$ cat src/rtl/rx_packet_deframer_pkg.sv
// Shared types and constants for the RX packet deframer.
package rx_packet_deframer_pkg;

  // Width of the LEN field. It is also the width of a payload byte.
  localparam int unsigned LEN_W = 8;

  // Default frame start marker.
  localparam logic [LEN_W-1:0] SYNC_BYTE_DEFAULT = 8'h7E;

  // Deframer states.
  typedef enum logic [1:0] {
    HUNT    = 2'd0,
    LEN     = 2'd1,
    PAYLOAD = 2'd2,
    CHECK   = 2'd3
  } deframer_state_e;

endpackage

$ cat src/rtl/rx_packet_deframer_byte_gap_timer.sv
// Inter-byte gap timer: a saturating up-counter with clear and enable inputs.
// limit is high while the count equals TIMEOUT_CYCLES.
module byte_gap_timer #(
  parameter int unsigned TIMEOUT_W      = 16,
  parameter int unsigned TIMEOUT_CYCLES = 50000
) (
  input  logic clk,
  input  logic rst,
  input  logic clr,
  input  logic en,
  output logic limit
);

  localparam logic [TIMEOUT_W-1:0] LIMIT = TIMEOUT_W'(TIMEOUT_CYCLES);

  logic [TIMEOUT_W-1:0] count;

  // Clear has priority. When enabled the count rises by one and holds at LIMIT.
  always_ff @(posedge clk) begin
    if (rst || clr) begin
      count <= '0;
    end else if (en && (count != LIMIT)) begin
      count <= count + TIMEOUT_W'(1);
    end
  end

  assign limit = (count == LIMIT);

endmodule

$ cat src/rtl/rx_packet_deframer.sv
// Extracts SYNC, LEN, payload, CHK frames from the UART RX FIFO. The FIFO is
// first-word-fall-through. Payload bytes are streamed out on a valid/ready
// interface, and a one-cycle verdict pulse follows each frame.
//
// state   | meaning
// --------+----------------------------------------------------------
// HUNT    | discard bytes until SYNC_BYTE is popped
// LEN     | wait for the length byte; a repeated SYNC resyncs here
// PAYLOAD | forward FIFO head downstream, pop on outReady
// CHECK   | pop checksum byte, emit frameGood / frameBad
//
// The checksum covers LEN and all payload bytes. A frame is good when
// LEN + payload + CHK == 0 (mod 256). SYNC_BYTE has no special meaning
// inside the payload.
module rx_packet_deframer
  import rx_packet_deframer_pkg::*;
#(
  parameter logic [LEN_W-1:0] SYNC_BYTE      = SYNC_BYTE_DEFAULT,
  parameter int unsigned      MAX_LEN        = 64,
  parameter int unsigned      TIMEOUT_W      = 16,
  parameter int unsigned      TIMEOUT_CYCLES = 50000
) (
  input  logic             clk,
  input  logic             rst,
  input  logic [LEN_W-1:0] rxData,
  input  logic             rxDataPresent,
  output logic             rxRead,
  output logic [LEN_W-1:0] outData,
  output logic             outValid,
  input  logic             outReady,
  output logic             outLast,
  output logic             frameGood,
  output logic             frameBad,
  output logic             errLength,
  output logic             errTimeout,
  output logic             busy
);

  localparam logic [LEN_W-1:0] MAX_LEN_B = LEN_W'(MAX_LEN);

  deframer_state_e  state;
  logic [LEN_W-1:0] sum;
  logic [LEN_W-1:0] remaining;
  logic [LEN_W-1:0] sum_add;
  logic             gap_limit;
  logic             gap_clr;
  logic             gap_en;

  // FIFO pop and payload handshake, decoded from the state and the FIFO head.
  // Everything is held low while reset is asserted, so no byte is consumed.
  always_comb begin
    rxRead   = 1'b0;
    outValid = 1'b0;
    outLast  = 1'b0;
    if (!rst) begin
      unique case (state)
        HUNT, LEN, CHECK: rxRead = rxDataPresent;
        PAYLOAD: begin
          outValid = rxDataPresent;
          outLast  = (remaining == LEN_W'(1));
          rxRead   = rxDataPresent & outReady;
        end
        default: rxRead = 1'b0;
      endcase
    end
  end

  assign outData = rxData;
  assign busy    = (state != HUNT);
  assign sum_add = sum + rxData;

  // Gap timer: it runs only while mid-frame and the FIFO is empty. A full
  // FIFO stalled by outReady never counts toward the timeout.
  assign gap_clr = (state == HUNT) | rxRead;
  assign gap_en  = (state != HUNT) & ~rxDataPresent;

  byte_gap_timer #(
    .TIMEOUT_W      (TIMEOUT_W),
    .TIMEOUT_CYCLES (TIMEOUT_CYCLES)
  ) u_gap_timer (
    .clk   (clk),
    .rst   (rst),
    .clr   (gap_clr),
    .en    (gap_en),
    .limit (gap_limit)
  );

  // Frame state machine. The verdict and error pulses are registered here.
  always_ff @(posedge clk) begin
    if (rst) begin
      state      <= HUNT;
      sum        <= '0;
      remaining  <= '0;
      frameGood  <= 1'b0;
      frameBad   <= 1'b0;
      errLength  <= 1'b0;
      errTimeout <= 1'b0;
    end else begin
      frameGood  <= 1'b0;
      frameBad   <= 1'b0;
      errLength  <= 1'b0;
      errTimeout <= 1'b0;

      unique case (state)
        HUNT: begin
          if (rxRead && (rxData == SYNC_BYTE)) begin
            sum   <= '0;
            state <= LEN;
          end
        end

        LEN: begin
          if (rxRead) begin
            if (rxData == SYNC_BYTE) begin
              sum <= '0;
            end else if ((rxData == '0) || (rxData > MAX_LEN_B)) begin
              errLength <= 1'b1;
              state     <= HUNT;
            end else begin
              remaining <= rxData;
              sum       <= rxData;
              state     <= PAYLOAD;
            end
          end
        end

        PAYLOAD: begin
          if (rxRead) begin
            sum       <= sum_add;
            remaining <= remaining - LEN_W'(1);
            if (remaining == LEN_W'(1)) begin
              state <= CHECK;
            end
          end
        end

        CHECK: begin
          if (rxRead) begin
            if (sum_add == '0) begin
              frameGood <= 1'b1;
            end else begin
              frameBad <= 1'b1;
            end
            state <= HUNT;
          end
        end

        default: state <= HUNT;
      endcase

      // A byte consumed in the same cycle the limit is reached wins over
      // the timeout. rxRead is zero here, so no other pulse can collide.
      if ((state != HUNT) && gap_limit && !rxRead) begin
        errTimeout <= 1'b1;
        state      <= HUNT;
      end
    end
  end

endmodule

$ cat config.mk
export PLATFORM = asap7
export DESIGN_NAME = rx_packet_deframer
export DESIGN_NICKNAME = d
export VERILOG_FILES = /design/src/rtl/rx_packet_deframer_pkg.sv /design/src/rtl/rx_packet_deframer_byte_gap_timer.sv /design/src/rtl/rx_packet_deframer.sv
export SDC_FILE = /design/constraint.sdc
export NUM_CORES = 1
export LEC_CHECK = 0
export ABC_AREA = 1
export BUFFER_PORTS_ARGS = -buffer_cell BUFx4_ASAP7_75t_R
export CAP_MARGIN = 25
export CORE_ASPECT_RATIO = 0.5
export CORE_MARGIN = 1.5
export CORE_UTILIZATION = 40
export CORNER = BC
export CTS_CLUSTER_SIZE = 40
export DETAILED_ROUTE_END_ITERATION = 12
export HOLD_SLACK_MARGIN = 10.0
export PLACE_DENSITY = 0.55
export SLEW_MARGIN = 20
export SYNTH_ARGS = -nofsm -noshare
export SYNTH_HDL_FRONTEND = slang
export SYNTH_SLANG_ARGS = --single-unit
$ cat constraint.sdc
# times in ps, capacitances in fF
create_clock -name clk -period 246 [get_ports clk]
set_input_delay 0 -clock clk [delete_from_list [all_inputs] [get_ports clk]]
set_output_delay 0 -clock clk [all_outputs]
set_load 1 [all_outputs]
==> metrics.cfg, run 1 <==
[status]
status = finished, final reports clean

[route]
wirelength_um = 904
drt_pass1_iterations = 2
viasPerCell = 6.64
wl_m4_um = 60
drt-initial-drc-count = 32
wl_per_cell_um = 1.81
vias = 3315
route.detailed.drc = 0
dr_wl_m3_um = 444
m2_length_um = 381
ant_nets = 0

[pwr]
p_seq_share_pct = 29.9
p_leak_nw = 32.4
p_sw_share_pct = 44.4
p_sw_mw = 0.480
max-vdd-ir-drop_uv = 4370
finalPower_mw = 1.08
p_int_mw = 0.601
p_comb_share_pct = 56.1
power_density_nw_per_um2 = 20800
clkPwrFrac_pct = 14.0

[synthesis]
synth_commonest_cells = INVx1 (57), NOR2x1 (50), NAND2x1 (47)
seq_area_frac_synth_pct = 24.1
syn_avg_cell_area_um2 = 0.116
synth_async_sr_flop_share_pct = 0
yosysMostFrequentCell = INVx1
synth_cell_type_count = 35
syn_nets = 409
synth_area_um2 = 46.1
yosys_register_bits = 38
synth_ff_type = DFFHQNx1
synthCells = 396
synthTopCellsByArea = DFFHQNx1 (24%), NOR2x1 (9.5%), NAND2x1 (8.9%)
synth_top_area_share_pct = 24.1
synth_top_cell_by_area = DFFHQNx1
yosysWarnings = 1

[clock_network]
cts.path.max_buffers = 2
postCtsSetupBuffers = 0
ctsHtreeMaxLevel = 2
insertion_delay_ps = 43
numCtsBuffers = 5
cts.sinks = 38
root_buffer = BUFx4
cts_tree = done
clkSlewWorstSetupHoldPaths_ps = 18

[place]
detailedPlace.worstSlack_ps = 29.6
place_congestion = 0.575
placedCellCount = 467
port_buffers = 27
dp_hpwl_um = 677

[cells_and_area]
stdcell_count = 499
syn_to_final_growth_pct = 12.9
antenna_cells = 0
nets = 457
nFillCells = 588
drive_gt1_share_pct = 27.6

[job]
cap_violations = 0

[timing]
skew_ps = 2.50
setup_violations = 0
rsz0062_at_grt = false
finalCritPeriodShare_pct = 89.2
worst_slack_ps = 26.7
fmax_mhz = 4560
setup_tns_ps = 0
hold_viol_final = 0
min_period_ps = 219
relSlewSlack_pct = 74.7
tightest_slew_ps = 81.1
slew_viol_final = 0

[die]
die_area_um2 = 192
die_w_um = 18.2
initial_core_util_pct = 41.8
core-area_um2 = 110
dieHeight_um = 10.6
rows = 27
boundaryPins = 28

[worst_setup_path]
cp_data_required_time_ps = 277
crit_path_start_kind = register
arrival_ps = 250
reg2reg_depth = 10
critPathMaxFanout = 14
worstSetupEndpointType = register
crit_type = reg -> reg

[global_routing]
first_global_vias = 3246
grt-ovfl-total = 0
grt_pass1_wl_um = 1500
grt_max_degree = 19
grt_usage_pct = 5.99

[hold_path]
hold_path_class = in -> reg
min_path_cells = 4

==> what timing repair did <==
item | in CTS | in global routing
hold buffers | 24 | 0
resized for setup | 0 | 0
endpoints found under the hold margin | 24 | 0
==> through the flow <==
step           hold WS, ps  area (µm²)  util (%)
6_report              11.5        52.0      47.2
3_5_place_dp          25.8        49.5      44.9
5_1_grt               11.8        52.0      47.2
2_1_floorplan         3.98        46.1         -
3_3_place_gp          26.1        49.5      44.9
4_1_cts               10.6        52.0      47.2
==> power by group through the flow <==
stage                     sequential [mW]  clock [mW]  combinational, mW
after floorplan                     0.328           0              0.542
after global placement              0.331           0              0.595
after detailed placement            0.332           0              0.597
after CTS                           0.323       0.155              0.611
after global routing                0.325       0.160              0.635
final                               0.323       0.151              0.607
==> sequential cells by signal, summed over array words and instances, names as in the netlist <==
| signal | count |
|---|---|
| errLength | 1 |
| errTimeout | 1 |
| frameBad | 1 |
| frameGood | 1 |
| remaining | 8 |
| state | 2 |
| sum | 8 |
| u_gap_timer.count | 16 |
==> worst paths after layout <==
kind,from,to,slack [ps]
hold / removal,rxData[1],sum[1]$_SDFFE_PP0P_,12
setup reg to reg,state[0]$_SDFFE_PP0P_,sum[2]$_SDFFE_PP0P_,27
hold reg to reg,remaining[3]$_SDFFE_PP0P_,remaining[3]$_SDFFE_PP0P_,48
setup / recovery,state[0]$_SDFFE_PP0P_,sum[2]$_SDFFE_PP0P_,27
==> routing by layer <==
layer	global-route usage, %	vias to the layer above	part of all wire (%)
M7	0	-	0
M6	0	0	0
M5	1.21	0	2.0
M4	2.02	26	6.6
M3	12.1	120	49
M2	13.5	1803	42
M1	-	1366	-
==> worst max-delay path, stage by stage, from the launching register on <==
cell and delay, ps:
DFFHQNx1 57, INVx4 14, NOR2x2 11, INVx3 8
OAI21x1 16, NAND2x2 16, AND2x4 16, NAND2x2 9
NOR2x2 29, NOR2x1 15, AOI211x1 12
==> logic make-up after synthesis <==
family	Yosys count	synth area share [%]
buffers and inverters	79	9.69
AO/OA/AOI/OAI	106	26.4
adder cells (fa/ha/maj)	2	0.728
AND/OR/NAND/NOR	151	32.1
flip-flops	38	24.1
XOR/XNOR	20	6.96
==> area by class of cell <==
type / count / area [µm²] / area share [%]
Inverter: 61 / 2.77 / 5.33
Clock inverter: 2 / 0.146 / 0.281
Tap cell: 54 / 1.57 / 3.03
Timing Repair Buffer: 59 / 5.26 / 10.1
Clock buffer: 6 / 0.627 / 1.21
Multi-Input combinational cell: 279 / 30.5 / 58.7
Sequential cell: 38 / 11.1 / 21.3
==> cell usage in the layout (no fill, tap or decap), types with 6 or more instances in the layout <==
cell	n
AOI21x1	33
AND2x2	12
AOI22x1	6
BUFx2	24
XNOR2x2	6
INVx1	57
NAND3x1	6
DFFHQNx1	38
AO21x1	24
NOR3x1	6
BUFx4	32
AND3x1	6
XOR2x2	14
NAND2x1	47
OAI21x1	29
NOR2x1	50
BUFx3	7
No activity file was read; power rests on OpenSTA's default activity.
==> run 2: changes to the inputs <==
CELL_PAD_IN_SITES_DETAIL_PLACEMENT = 1   (was not set)
CELL_PAD_IN_SITES_GLOBAL_PLACEMENT = 1   (was not set)
CTS_CLUSTER_SIZE = 16   (was 40)
PLACE_DENSITY = 0.67   (was 0.55)
==> metrics.cfg, run 2 (synthesized netlist as in run 1, its figures left out) <==
[status]
status = finished, final reports clean

[hold_path]
hold_path_class = in -> reg

[pwr]
power_density_nw_per_um2 = 21500  ; +3.5%
max-vdd-ir-drop_uv = 4090  ; -6.3%
p_leak_nw = 32.5  ; +0.29%

[timing]
rsz0062_at_grt = false
fmax_mhz = 4510  ; -1.1%
setup_tns_ps = 0  ; unchanged
finalCritPeriodShare_pct = 90.2  ; +1.0 points
setup_violations = 0  ; unchanged
min_period_ps = 222  ; +2.48 ps
relSlewSlack_pct = 74.0  ; -0.69 points
slew_viol_final = 0  ; unchanged
skew_ps = 2.36  ; -0.138 ps
hold_viol_final = 0  ; unchanged
tightest_slew_ps = 83.3  ; +2.20 ps

[worst_setup_path]
crit_type = reg -> reg
crit_path_start_kind = register
worstSetupEndpointType = register
arrival_ps = 252  ; +2 ps
cp_data_required_time_ps = 276  ; about the same
critPathMaxFanout = 14  ; unchanged

[global_routing]
grt_usage_pct = 6.46  ; +0.47 points
grt_pass1_wl_um = 1610  ; +7.5%
first_global_vias = 3321  ; +2.3%
grt_max_degree = 19  ; unchanged
grt-ovfl-total = 0  ; unchanged

[cells_and_area]
drive_gt1_share_pct = 27.3  ; -0.33 points
top_register = u_gap_timer.count
final_common_cell = INVx1
nets = 456  ; -0.22%
reg.largest.list = u_gap_timer.count x16, remaining x8, sum x8
stdcell_count = 497  ; -0.40%
final_cell_mix = INVx1 (57), NOR2x1 (50), NAND2x1 (47), DFFHQNx1 (38), AOI21x1 (33)
largest_register_ffs = 16  ; unchanged
antenna_cells = 0  ; unchanged
syn_to_final_growth_pct = 13.0

[clock_network]
clkSlewWorstSetupHoldPaths_ps = 18  ; about the same
ctsHtreeMaxLevel = 2  ; unchanged
ctsResizeCount = 0  ; unchanged
insertion_delay_ps = 43  ; about the same
cts.sinks = 38  ; unchanged
root_buffer = BUFx4
cts_tree = done
cts.path.max_buffers = 2  ; unchanged
numCtsBuffers = 5  ; unchanged

[route]
wl_per_cell_um = 1.96  ; +8.0%
route.detailed.drc = 0  ; unchanged
m2_length_um = 411  ; +7.9%
wl_m4_um = 60  ; unchanged
drt-initial-drc-count = 68  ; +110%
dr_wl_m3_um = 484  ; +9.0%
wirelength_um = 972  ; +7.5%
viasPerCell = 6.67  ; +0.34%
vias = 3313  ; -0.060%
drt_pass1_iterations = 2  ; unchanged
ant_nets = 0  ; unchanged

[die]
die_area_um2 = 192  ; unchanged
die_w_um = 18.2  ; unchanged
boundaryPins = 28  ; unchanged
dieHeight_um = 10.6  ; unchanged
initial_core_util_pct = 41.8  ; unchanged
core-area_um2 = 110  ; unchanged
rows = 27  ; unchanged

[job]
cap_violations = 0  ; unchanged

[place]
dp_hpwl_um = 736  ; +8.7%
port_buffers = 27  ; unchanged
placedCellCount = 468  ; +0.21%
place_congestion = 0.572  ; -0.61%

run 2: metal layers:
layer	global-route usage, %	vias up	part of all wire [%]
M2	14.3	1831	42
M7	0	-	0
M3	13.5	97	50
M1	-	1363	-
M4	2.12	22	6.2
M5	1.14	0	1.5
M6	0	0	0
run 2: metrics by stage:
stage,cell area [µm²],worst slack [ps],utilization (%),hold WS [ps],power [mW]
global placement,49.5,29.9,44.9,25.9,0.927
floorplan,46.1,28.5,-,3.98,0.870
finish,52.1,24.2,47.2,12.0,1.12
global route,52.1,13.8,47.2,11.5,1.16
detailed placement,49.5,28.4,44.9,25.6,0.934
CTS,52.1,25.3,47.2,10.3,1.13
run 2: final cells by class:
class	count	area, µm²
clock buffer	7	0.977
fill	791	58.2
inverter	61	2.77
multi-input combinational	279	30.5
sequential	38	11.1
tap	54	1.57
timing repair buffer	58	5.15
run 2: timing repair:
item                                    4_1_cts  5_1_grt
setup buffers                                 0        0
hold buffers                                 22        0
endpoints found under the setup margin        0        0
endpoints found under the hold margin        24        0
run 2: worst paths after layout:
kind,from,end,slack (ps),depth (start not counted)
max,state[0]$_SDFFE_PP0P_,sum[2]$_SDFFE_PP0P_,24,10
min reg2reg,remaining[3]$_SDFFE_PP0P_,remaining[3]$_SDFFE_PP0P_,47,3
min,rxData[5],sum[5]$_SDFFE_PP0P_,12,5
max reg2reg,state[0]$_SDFFE_PP0P_,sum[2]$_SDFFE_PP0P_,24,10
run 2: power by group:
group / internal [mW] / switching (mW)
registers: 0.286 / 0.0370
logic: 0.251 / 0.359
clock network: 0.103 / 0.0839
run 2: critical path, stage by stage, from the launching register on:
cell,delay [ps]
DFFHQNx1,56
INVx4,15
NOR2x2,11
INVx3,8
OAI21x1,16
NAND2x2,16
AND2x4,16
NAND2x2,9
NOR2x2,30
NOR2x1,15
AOI211x1,12
